--- config.mk ---
export PLATFORM = asap7
export DESIGN_NAME = instr_encode_loader
export DESIGN_NICKNAME = d
export VERILOG_FILES = /design/src/rtl/instr_encode_loader.sv
export SDC_FILE = /design/constraint.sdc
export NUM_CORES = 1
export LEC_CHECK = 0
export BUFFER_PORTS_ARGS = -buffer_cell BUFx3_ASAP7_75t_R
export CAP_MARGIN = 40
export CORE_UTILIZATION = 50
export CORNER = WC
export DETAILED_ROUTE_END_ITERATION = 8
export PLACE_DENSITY = 0.89
export SLEW_MARGIN = 10
export SYNTH_ARGS = -nofsm -noshare
export SYNTH_HDL_FRONTEND = slang
export SYNTH_SLANG_ARGS = --single-unit
--- constraint.sdc ---
# times in ps, capacitances in fF
create_clock -name CLK -period 500 [get_ports CLK]
set_input_delay 100 -clock CLK [delete_from_list [all_inputs] [get_ports CLK]]
set_output_delay 100 -clock CLK [all_outputs]
set_load 5 [all_outputs]
--- src/rtl/instr_encode_loader.sv ---
// instr_encode_loader
//   Program loader that turns symbolic instruction tuples (class + fields) into
//   32-bit MIPS words for the Control decoder's instruction set. Each word is
//   written to instruction memory at an incrementing word address, starting at
//   BASE_ADDR after every start.
//
// Ports
//   CLK, RST_N          clock (rising edge), asynchronous active-low reset
//   start               begin a load (honoured only while idle)
//   in_valid/in_ready   tuple handshake; in_class + in_rs/in_rt/in_rd/in_shamt,
//                       in_imm, in_target form the tuple, in_last ends the program
//   out_valid/out_ready memory-write handshake carrying out_addr/out_word
//   busy                a load is in progress
//   done                one-cycle pulse when the load has fully drained
//   err                 sticky: illegal class or overflow seen (cleared by start)
//   count               words emitted during the current load
module instr_encode_loader #(
  parameter int ADDR_W    = 10,
  parameter int BASE_ADDR = 0,
  parameter int DEPTH     = 1024
) (
  input  logic              CLK,
  input  logic              RST_N,
  input  logic              start,
  input  logic              in_valid,
  output logic              in_ready,
  input  logic [4:0]        in_class,
  input  logic [4:0]        in_rs,
  input  logic [4:0]        in_rt,
  input  logic [4:0]        in_rd,
  input  logic [4:0]        in_shamt,
  input  logic [15:0]       in_imm,
  input  logic [25:0]       in_target,
  input  logic              in_last,
  output logic              out_valid,
  input  logic              out_ready,
  output logic [ADDR_W-1:0] out_addr,
  output logic [31:0]       out_word,
  output logic              busy,
  output logic              done,
  output logic              err,
  output logic [ADDR_W:0]   count
);

  localparam logic [ADDR_W-1:0] BASE_C  = ADDR_W'(BASE_ADDR);
  localparam logic [ADDR_W:0]   DEPTH_C = (ADDR_W+1)'(DEPTH);

  typedef enum logic [1:0] {S_IDLE, S_LOAD, S_FLUSH, S_DONE} state_t;

  state_t state, state_nxt;

  logic [ADDR_W-1:0] addr;
  logic              accept;
  logic              enc_legal;
  logic [31:0]       enc_word;
  logic              emit;

  function automatic logic [31:0] r_fmt(input logic [4:0] rs, input logic [4:0] rt,
                                        input logic [4:0] rd, input logic [4:0] sh,
                                        input logic [5:0] fn);
    return {6'b000000, rs, rt, rd, sh, fn};
  endfunction

  function automatic logic [31:0] i_fmt(input logic [5:0] op, input logic [4:0] rs,
                                        input logic [4:0] rt, input logic [15:0] imm);
    return {op, rs, rt, imm};
  endfunction

  // Returns {legal, word}; fields a format does not use are forced to zero.
  function automatic logic [32:0] encode(input logic [4:0] cls, input logic [4:0] rs,
                                         input logic [4:0] rt, input logic [4:0] rd,
                                         input logic [4:0] sh, input logic [15:0] imm,
                                         input logic [25:0] tgt);
    logic [32:0] r;
    r = {1'b1, 32'h0};
    case (cls)
      5'd0:    r[31:0] = r_fmt(rs, rt, rd, 5'd0, 6'h20);
      5'd1:    r[31:0] = r_fmt(rs, rt, rd, 5'd0, 6'h21);
      5'd2:    r[31:0] = r_fmt(rs, rt, rd, 5'd0, 6'h22);
      5'd3:    r[31:0] = r_fmt(rs, rt, rd, 5'd0, 6'h24);
      5'd4:    r[31:0] = r_fmt(rs, rt, rd, 5'd0, 6'h25);
      5'd5:    r[31:0] = r_fmt(rs, rt, rd, 5'd0, 6'h27);
      5'd6:    r[31:0] = r_fmt(rs, rt, rd, 5'd0, 6'h2A);
      5'd7:    r[31:0] = r_fmt(rs, rt, rd, 5'd0, 6'h2B);
      5'd8:    r[31:0] = r_fmt(5'd0, rt, rd, sh, 6'h00);
      5'd9:    r[31:0] = r_fmt(5'd0, rt, rd, sh, 6'h02);
      5'd10:   r[31:0] = r_fmt(5'd0, rt, rd, sh, 6'h03);
      5'd11:   r[31:0] = r_fmt(rs, rt, rd, 5'd0, 6'h07);
      5'd12:   r[31:0] = r_fmt(rs, 5'd0, 5'd0, 5'd0, 6'h08);
      5'd13:   r[31:0] = r_fmt(5'd0, 5'd0, 5'd0, 5'd0, 6'h0C);
      5'd14:   r[31:0] = i_fmt(6'h08, rs, rt, imm);
      5'd15:   r[31:0] = i_fmt(6'h09, rs, rt, imm);
      5'd16:   r[31:0] = i_fmt(6'h0C, rs, rt, imm);
      5'd17:   r[31:0] = i_fmt(6'h0D, rs, rt, imm);
      5'd18:   r[31:0] = i_fmt(6'h0A, rs, rt, imm);
      5'd19:   r[31:0] = i_fmt(6'h23, rs, rt, imm);
      5'd20:   r[31:0] = i_fmt(6'h2B, rs, rt, imm);
      5'd21:   r[31:0] = i_fmt(6'h20, rs, rt, imm);
      5'd22:   r[31:0] = i_fmt(6'h04, rs, rt, imm);
      5'd23:   r[31:0] = i_fmt(6'h05, rs, rt, imm);
      5'd24:   r[31:0] = i_fmt(6'h01, rs, 5'd0, imm);
      5'd25:   r[31:0] = {6'h02, tgt};
      5'd26:   r[31:0] = {6'h03, tgt};
      default: r       = {1'b0, 32'h0};
    endcase
    return r;
  endfunction

  always_comb begin
    {enc_legal, enc_word} = encode(in_class, in_rs, in_rt, in_rd, in_shamt, in_imm, in_target);
  end

  assign accept = in_valid && in_ready;
  // A tuple only produces a word when its class is legal and there is room left.
  assign emit   = accept && enc_legal && (count != DEPTH_C);

  // State register
  always_ff @(posedge CLK or negedge RST_N) begin
    if (!RST_N) state <= S_IDLE;
    else        state <= state_nxt;
  end

  // Next-state logic
  always_comb begin
    state_nxt = state;
    case (state)
      S_IDLE:  if (start) state_nxt = S_LOAD;
      S_LOAD:  if (accept && in_last) state_nxt = S_FLUSH;
      S_FLUSH: if (!out_valid) state_nxt = S_DONE;
      S_DONE:  state_nxt = S_IDLE;
      default: state_nxt = S_IDLE;
    endcase
  end

  // Outputs decoded from state
  always_comb begin
    busy     = (state != S_IDLE);
    done     = (state == S_DONE);
    in_ready = (state == S_LOAD) && (!out_valid || out_ready);
  end

  // Output register, address and bookkeeping
  always_ff @(posedge CLK or negedge RST_N) begin
    if (!RST_N) begin
      out_valid <= 1'b0;
      out_word  <= 32'h0;
      out_addr  <= BASE_C;
      addr      <= BASE_C;
      count     <= '0;
      err       <= 1'b0;
    end else begin
      if (state == S_IDLE && start) begin
        err   <= 1'b0;
        count <= '0;
        addr  <= BASE_C;
      end
      // Drain first; a simultaneous new word below overrides the clear.
      if (out_valid && out_ready) out_valid <= 1'b0;
      if (accept && !emit) err <= 1'b1;
      if (emit) begin
        out_valid <= 1'b1;
        out_word  <= enc_word;
        out_addr  <= addr;
        addr      <= addr + 1'b1;
        count     <= count + 1'b1;
      end
    end
  end

endmodule

# After elaboration in Yosys (flattened, before gate mapping)
# Cells that the tools add are included.
[op_classes]
add_sub_neg = 2
n_eq_ne = 33
mux = 14
n_reduce_logical = 19
[ops]
columns = ["operator", "n"]
rows = [
  ["$pmux 32 s27", 1],
  ["$eq 5x5->1 const B", 11],
  ["$eq 5x4->1 const B", 8],
  ["$reduce_or 27->1", 1],
  ["$mux 11", 2],
  ["$eq 5x3->1 const B", 4],
  ["$mux 10", 2],
  ["$add 11x1->11 const B", 1],
  ["$ne 11x11->1 const B", 1],
  ["$add 10x1->10 const B", 1],
  ["$eq 5x2->1 const B", 2],
  ["$logic_and 1x1->1", 8],
  ["$pmux 2 s4", 1],
  ["$reduce_bool 2->1", 4],
  ["$mux 2", 3],
  ["$ne 2x2->1 const B", 3],
  ["$eq 5x1->1 const B", 1],
  ["$logic_not 5->1", 1],
  ["$mux 1", 5],
  ["$eq 2x2->1 const B", 2],
  ["$reduce_and 3->1", 1],
  ["$eq 2x1->1 const B", 1],
  ["$logic_not 1->1", 2],
  ["$logic_not 2->1", 1],
  ["$logic_or 1x1->1", 1],
]
[totals]
regBits = 67
input_bits = 73
out_inout_bits = 58
elab_cells = 75

# Depth between registers and ports, before layout
# Gate-level depths: netlist of run 1.
[logic_depth]
ltp_word = 9
depth_mapped = 7
ltp_nobuf = 5

# Worst setup path before layout of run 1
# No wires, ideal clock.
[synth_path]
path_kind = "flip-flop to flip-flop"
startpoint = "register count[10]"
endpoint = "register count[2]"
setup_ps = 36.0
t_arrival_ps = 407.5
t_required_ps = 464.0
setup_slack_ps = 56.5
stages_incl_launch_ff = 8
n_path_buf = 2
synth_period_minus_slack_ps = 443.5
path_cell_list = "DFFASRHQNx1 INVx1 AND5x1 AO221x1 BUFx6f AND2x4 BUFx6f AO221x2"
[synth_between]
elab_chain_cells = 3
word_cells_on_any_way = 4
classes_between = "1 x eq/ne; 1 x mux; 2 x reduce/logical"
[synth_rtl]
columns = ["element", "line", "rtl"]
rows = [
  ["from (decl)", "42", "output logic [ADDR_W:0] count"],
  ["from (signal assigned)", "165", "count <= count + 1'b1;"],
  ["$ne 11x11->1 (*)", "115", "assign emit = accept && enc_legal && (count != DEPTH_C);"],
  ["$logic_and 1x1->1 (*)", "115", ""],
  ["$mux 11 or $reduce_bool 2->1 (tied branches)", "n/a", ""],
]
# Every way passes the cells marked *; elsewhere a longest branch is shown, timed or not.
# A chain may end at the register's enable or synchronous reset.

# Worst setup path in the final report of run 1
[layout_path]
startpoint = "register state[0]"
endpoint = "output port in_ready"
[layout_between]
elab_chain_cells = 2
[layout_rtl]
columns = ["element", "line", "rtl"]
rows = [
  ["from (decl)", "50", "state_t state, state_nxt;"],
  ["from (signal assigned)", "120", "else state <= state_nxt;"],
  ["$eq 2x1->1", "139", "in_ready = (state == S_LOAD) && (!out_valid || out_ready);"],
  ["$logic_and 1x1->1", "139", ""],
  ["to (decl)", "26", "output logic in_ready,"],
]
# No other way between the ends.

==> flow_metrics.py, run 1 <==
metrics = {
    "floorplanning": {
        "die_w_um": 12.6,
        "start_util": 0.521,
        "io_pins": 131,
        "dieHeight_um": 12.6,
        "die_area_um2": 159,
        "fp-row-count": 38,
        "coreArea_um2": 108,
    },
    "power_and_ir_drop": {
        "leakage_nw": 780,
        "power_density_nw_per_um2": 8960,
        "ir_worst_vdd_mv": 3.87,
    },
    "layout": {
        "mostFrequentLayoutCell": "BUFx3",
        "final_nets": 680,
        "layout_common_cells": "BUFx3, INVx1, DFFASRHQNx1, TIEHIx1, OA21x2",
        "fillCellCount": 538,
        "final-seq-area_um2": 25.0,
        "diodes": 0,
        "layout.cells.non_filler": 687,
        "drive_gt1_frac": 0.417,
        "syn2layout_area_growth_pct": 31.3,
        "multi_input_area_um2": 25.6,
    },
    "drt": {
        "vias": 4658,
        "vias_per_cell": 6.78,
        "drt-initial-drc-count": 200,
        "drc": 0,
        "wl_m3_um": 589,
        "wl_m2_um": 416,
        "drt-pass1-iter-count": 4,
        "wl_m4_um": 182,
        "wirelength_mm": 1.24,
        "wire_per_inst_um": 1.81,
        "drtAntennaViolNets": 0,
    },
    "worst_setup_path": {
        "cp_slowest_stage_delay_ps": 98,
        "cp_slowest_cell": "DFFASRHQNx1",
        "end_kind": "output port",
        "critPathBufInv": 3,
        "cp_top_family": "buffers and inverters",
        "worstPathMaxFanout": 6,
        "critPathLaunchType": "flop",
        "crit_arrival_ps": 363,
        "crit_type": "flop to output port",
        "cp_cell_sequence": "BUFx2, INVx1, OA211x2, BUFx3",
        "worstPathRequired_ps": 400,
    },
    "min_path": {
        "hp-class": "primary input to async pin",
    },
    "synthesis": {
        "synth_cell_types": 36,
        "synth-seq-cells": 66,
        "synth.avg_cell_area_um2": 0.137,
        "syn_area_um2": 56.3,
        "synth_warnings": 1,
        "synthCells": 410,
        "seq_area_frac_synth": 0.445,
    },
    "placed_design": {
        "place_ws_ps": 40.2,
        "gp_congestion": 0.556,
        "portBuffers": 129,
        "dpl.cell_count": 671,
        "hpwl_um": 962,
    },
    "sta": {
        "relSlewSlack": 0.623,
        "skew_ps": 8.54,
        "finalMaxSlewViolations": 0,
        "tightest_slew_ps": 121,
        "fin_crit_sh": 0.927,
        "worst_slack_ps": 36.7,
        "setup_viol": 0,
        "hold_violations": 0,
        "fin_crit_ps": 463,
        "tns_ps": 0,
        "fmax_mhz": 2160,
        "rsz0062_at_grt": "false",
    },
    "global_routing": {
        "grt_usage": 0.0959,
        "grt_max_degree": 46,
        "grt_overflow": 0,
        "grt_pass1_vias": 4429,
        "grt_pass1_wl_mm": 2.04,
    },
    "clock_tree": {
        "numClockSinks": 66,
        "root_buffer": "BUFx2",
        "insertion_delay_ps": 93,
        "cts_buffers": 9,
        "cts_tree": "built",
        "cts_htree_levels": 3,
        "clk_path_buf_depth": 2,
        "clk_pin_slew_ps": 50,
    },
    "job": {
        "drv_cap": 0,
    },
    "run_status": {
        "outcome": "complete, no violations",
    },
}
-- area by class of cell --
cell class,count,area share
Timing Repair Buffer,149,0.178
Sequential cell,66,0.338
Tap cell,76,0.0300
Multi-Input combinational cell,239,0.346
Tie cell,67,0.0396
Clock buffer,15,0.0239
Inverter,75,0.0446
-- metrics by stage --
stage	hold slack, ps	util	cell area (um2)	total power (W)
finish	28.2	0.684	73.9	0.000663
global placement	86.5	0.667	72.1	0.000574
detailed placement	85.0	0.667	72.1	0.000578
floorplan	71.8	-	59.1	0.000478
CTS	4.02	0.684	73.8	0.000665
global route	21.9	0.684	73.9	0.000686
-- worst reg2reg max path: cells and delay by family, from the launching register on --
kind                   cells  stage delay (ps)
AO/OA/AOI/OAI              3              156
flip-flops                 1              111
AND/OR/NAND/NOR            2              107
buffers and inverters      1               59
-- report_power, final --
part	total, W	internal, W	leakage (nW)	switching (W)
logic	0.000365	0.000163	598	0.000201
clock network	0.0000889	0.0000481	30.2	0.0000408
registers	0.000209	0.000183	151	0.0000254
-- cells by family after synthesis --
family / Yosys count / share of synthesized area
AND/OR/NAND/NOR: 109 / 0.176
XOR/XNOR: 2 / 0.00570
flip-flops: 66 / 0.445
adder cells (fa/ha/maj): 1 / 0.00233
buffers and inverters: 103 / 0.100
other: 2 / 0.00155
AO/OA/AOI/OAI: 127 / 0.270
-- synth_stat cells (all sizes together) --
cell type / count / area share
OR2: 5 / 0.0078
AO222: 11 / 0.034
AO32: 4 / 0.0083
AND2: 15 / 0.024
AO21: 24 / 0.037
AND3: 20 / 0.031
AOI21: 4 / 0.0083
AND5: 3 / 0.0062
OA31: 1 / 0.0039
AND4: 7 / 0.013
NAND2: 27 / 0.042
OR3: 11 / 0.017
XOR2: 1 / 0.0028
OA22: 3 / 0.0078
INV: 75 / 0.059
NOR2: 15 / 0.023
AOI22: 1 / 0.0026
MAJ: 1 / 0.0023
AOI221: 1 / 0.0036
AO221: 24 / 0.063
OA211: 3 / 0.0062
BUF: 28 / 0.041
XNOR2: 1 / 0.0028
OA21: 43 / 0.078
OAI21: 8 / 0.017
TIELO: 1 / 0.00078
DFFASRHQN: 66 / 0.44
OR5: 1 / 0.0021
OR4: 5 / 0.0091
TIEHI: 1 / 0.00078
-- sequential cells by signal, indices dropped and copies added (netlist names) --
register   count
out_word      31
count         11
addr          10
out_addr      10
state          2
err            1
out_valid      1
-- layer usage --
metal / part of all wire / vias up / global-route usage
M6: 0 / 0 / 0
M7: 0 / - / 0
M1: - / 1748 / -
M2: 0.33 / 2465 / 0.204
M5: 0.044 / 0 / 0.0336
M3: 0.47 / 378 / 0.186
M4: 0.15 / 67 / 0.0513
-- final timing paths --
kind                        startpoint            to  slack, ps  cells after the start
max                           state[0]      in_ready         37                      4
min                              RST_N   out_addr[9]         28                      2
max reg2reg                  out_valid       addr[7]         38                      6
min reg2reg                out_addr[0]   out_addr[0]         84                      1
max in group asynchronous        RST_N  out_word[25]        338                      3
min in group CLK              in_valid           err         35                      2
-- repair_timing --
action / CTS / global route
setup buffers: 0 / 0
endpoints found under the hold margin: 0 / 10
gates resized for setup: 0 / 0
hold buffers: 0 / 1
No activity file was read; power rests on OpenSTA's default activity.
==> run 2: changes to the inputs <==
Settings changed: ABC_AREA set to 0, BUFFER_PORTS_ARGS -buffer_cell BUFx3_ASAP7_75t_R to -buffer_cell BUFx4_ASAP7_75t_R.
==> run 2 against run 1 <==
Net effect: via count about the same; cell count up 0.29%; non-clock buffer count up 1; clock skew up 2.1 ps; sequential power about the same; setup slack worse by 24 ps; combinational power up 3%; utilization up 1.4 points; fmax down 4.9%; sequential share of layout area down 0.70 points; power up 0.40%; wire length up 1.4%; largest power group unchanged.
==> flow_metrics.py, run 2 (synthesis results as in run 1) <==
metrics = {
    "floorplanning": {
        "dieHeight_um": 12.6,
        "fp-row-count": 38,
        "io_pins": 131,
        "coreArea_um2": 108,
        "die_area_um2": 159,
        "start_util": 0.521,
        "die_w_um": 12.6,
    },
    "drt": {
        "wl_m4_um": 183,
        "drt-initial-drc-count": 208,
        "vias_per_cell": 6.76,
        "wl_m3_um": 607,
        "wire_per_inst_um": 1.83,
        "drc": 0,
        "drt-pass1-iter-count": 4,
        "wirelength_mm": 1.26,
        "wl_m2_um": 411,
        "drtAntennaViolNets": 0,
        "vias": 4660,
    },
    "worst_setup_path": {
        "ff2ff_path_depth": 6,
        "cp_slowest_stage_delay_ps": 100,
        "end_kind": "flop",
        "cp_slowest_cell": "DFFASRHQNx1",
        "worstPathMaxFanout": 22,
        "critPathLaunchType": "flop",
        "crit_type": "flop to flop",
        "worstPathRequired_ps": 569,
        "r2r_slack_ps": 13,
        "cp_cell_sequence": "AND4x1, AND5x1, AO221x2, BUFx6f, AO221x1, OA21x2",
        "crit_arrival_ps": 556,
    },
    "global_routing": {
        "grt_usage": 0.0975,
        "grt_pass1_wl_mm": 2.07,
        "grt_overflow": 0,
        "grt_max_degree": 67,
        "grt_pass1_vias": 4494,
    },
    "sta": {
        "finalMaxSlewViolations": 0,
        "fin_crit_sh": 0.974,
        "skew_ps": 10.6,
        "hold_violations": 0,
        "rsz0062_at_grt": "false",
        "setup_viol": 0,
        "fin_hold_ws_ps": 41.7,
        "fmax_mhz": 2050,
        "relSlewSlack": 0.232,
        "fin_crit_ps": 487,
        "worst_slack_ps": 13.1,
        "tightest_slew_ps": 246,
        "tns_ps": 0,
    },
    "job": {
        "drv_cap": 0,
    },
    "placed_design": {
        "gp_congestion": 0.550,
        "portBuffers": 129,
        "placed_area_um2": 73.9,
        "dpl.cell_count": 673,
        "hpwl_um": 983,
        "place_ws_ps": 24.4,
    },
    "power_and_ir_drop": {
        "p_seq_frac": 0.314,
        "p_int_w": 0.000394,
        "combPwrFrac": 0.567,
        "p_sw_frac": 0.407,
        "power_density_nw_per_um2": 8810,
        "power_frac_clock": 0.119,
        "ir_worst_vdd_mv": 3.65,
        "leakage_nw": 807,
        "p_sw_w": 0.000271,
    },
    "clock_tree": {
        "cts_htree_levels": 3,
        "clk_pin_slew_ps": 58,
        "cts_tree": "built",
        "clk_path_buf_depth": 2,
        "root_buffer": "BUFx2",
        "cts_setup_buffers": 0,
        "cts_resized": 0,
        "numClockSinks": 66,
        "cts_buffers": 9,
        "postCtsHoldBufs": 0,
        "insertion_delay_ps": 96,
    },
    "layout": {
        "final_nets": 681,
        "layout_common_cells": "BUFx4, INVx1, DFFASRHQNx1, TIEHIx1, OA21x2",
        "layout.cells.non_filler": 689,
        "design_area_um2": 75.5,
        "regMostFlops": "out_word",
        "mostFrequentLayoutCell": "BUFx4",
        "largest_reg_flops": 31,
        "reg_top3": "out_word: 31 flops, count: 11 flops",
        "diodes": 0,
        "drive_gt1_frac": 0.419,
        "syn2layout_area_growth_pct": 34.1,
    },
    "min_path": {
        "hp-class": "primary input to flop",
        "whs_path_depth": 2,
    },
    "run_status": {
        "outcome": "complete, no violations",
    },
}
run 2: changes by cell type in the layout (fill, tap and decap cells not counted), sizes merged:
cell,change
BUF,-1
INV,+3
run 2: power by group through the flow:
stage	combinational, W	sequential, W	clock [W]
2_1_floorplan	0.000265	0.000212	0
3_5_place_dp	0.000378	0.000212	0
3_3_place_gp	0.000373	0.000212	0
6_report	0.000377	0.000209	0.0000791
5_1_grt	0.000392	0.000212	0.0000837
4_1_cts	0.000379	0.000209	0.0000796
run 2: metrics by stage:
step | total power [W] | utilization
after global placement | 0.000585 | 0.684
after floorplan | 0.000478 | -
after detailed placement | 0.000590 | 0.684
after global routing | 0.000688 | 0.699
final | 0.000665 | 0.699
after CTS | 0.000668 | 0.699
run 2: layout make-up:
type                    count  area, um2
clock inverters             3      0.248
flip-flops and latches     66       25.0
multi-input cells         239       25.6
clock buffers              13       1.28
tie cells                  67       2.93
fillers                   531       32.6
inverters                  75       3.30
well taps                  76       2.22
repair buffers            150       14.9
run 2: worst max-delay path, delay by kind of cell, from the launching register on:
kind	cells	cell delay, ps
AND/OR/NAND/NOR	2	122
flip-flops	1	100
buffers and inverters	1	61
AO/OA/AOI/OAI	3	171
run 2: worst paths after layout:
kind / start / end
setup / recovery: count[9] / out_word[1]
hold / removal: in_valid / err
setup reg to reg: count[9] / out_word[1]
hold reg to reg: out_addr[0] / out_addr[0]
max in group asynchronous: RST_N / addr[6]
min in group asynchronous: RST_N / out_addr[6]
run 2: per-layer routing:
layer | global-route usage | share of wire
M3 | 0.191 | 0.48
M7 | 0 | 0
M6 | 0 | 0
M4 | 0.0488 | 0.15
M5 | 0.0354 | 0.048
M2 | 0.206 | 0.33
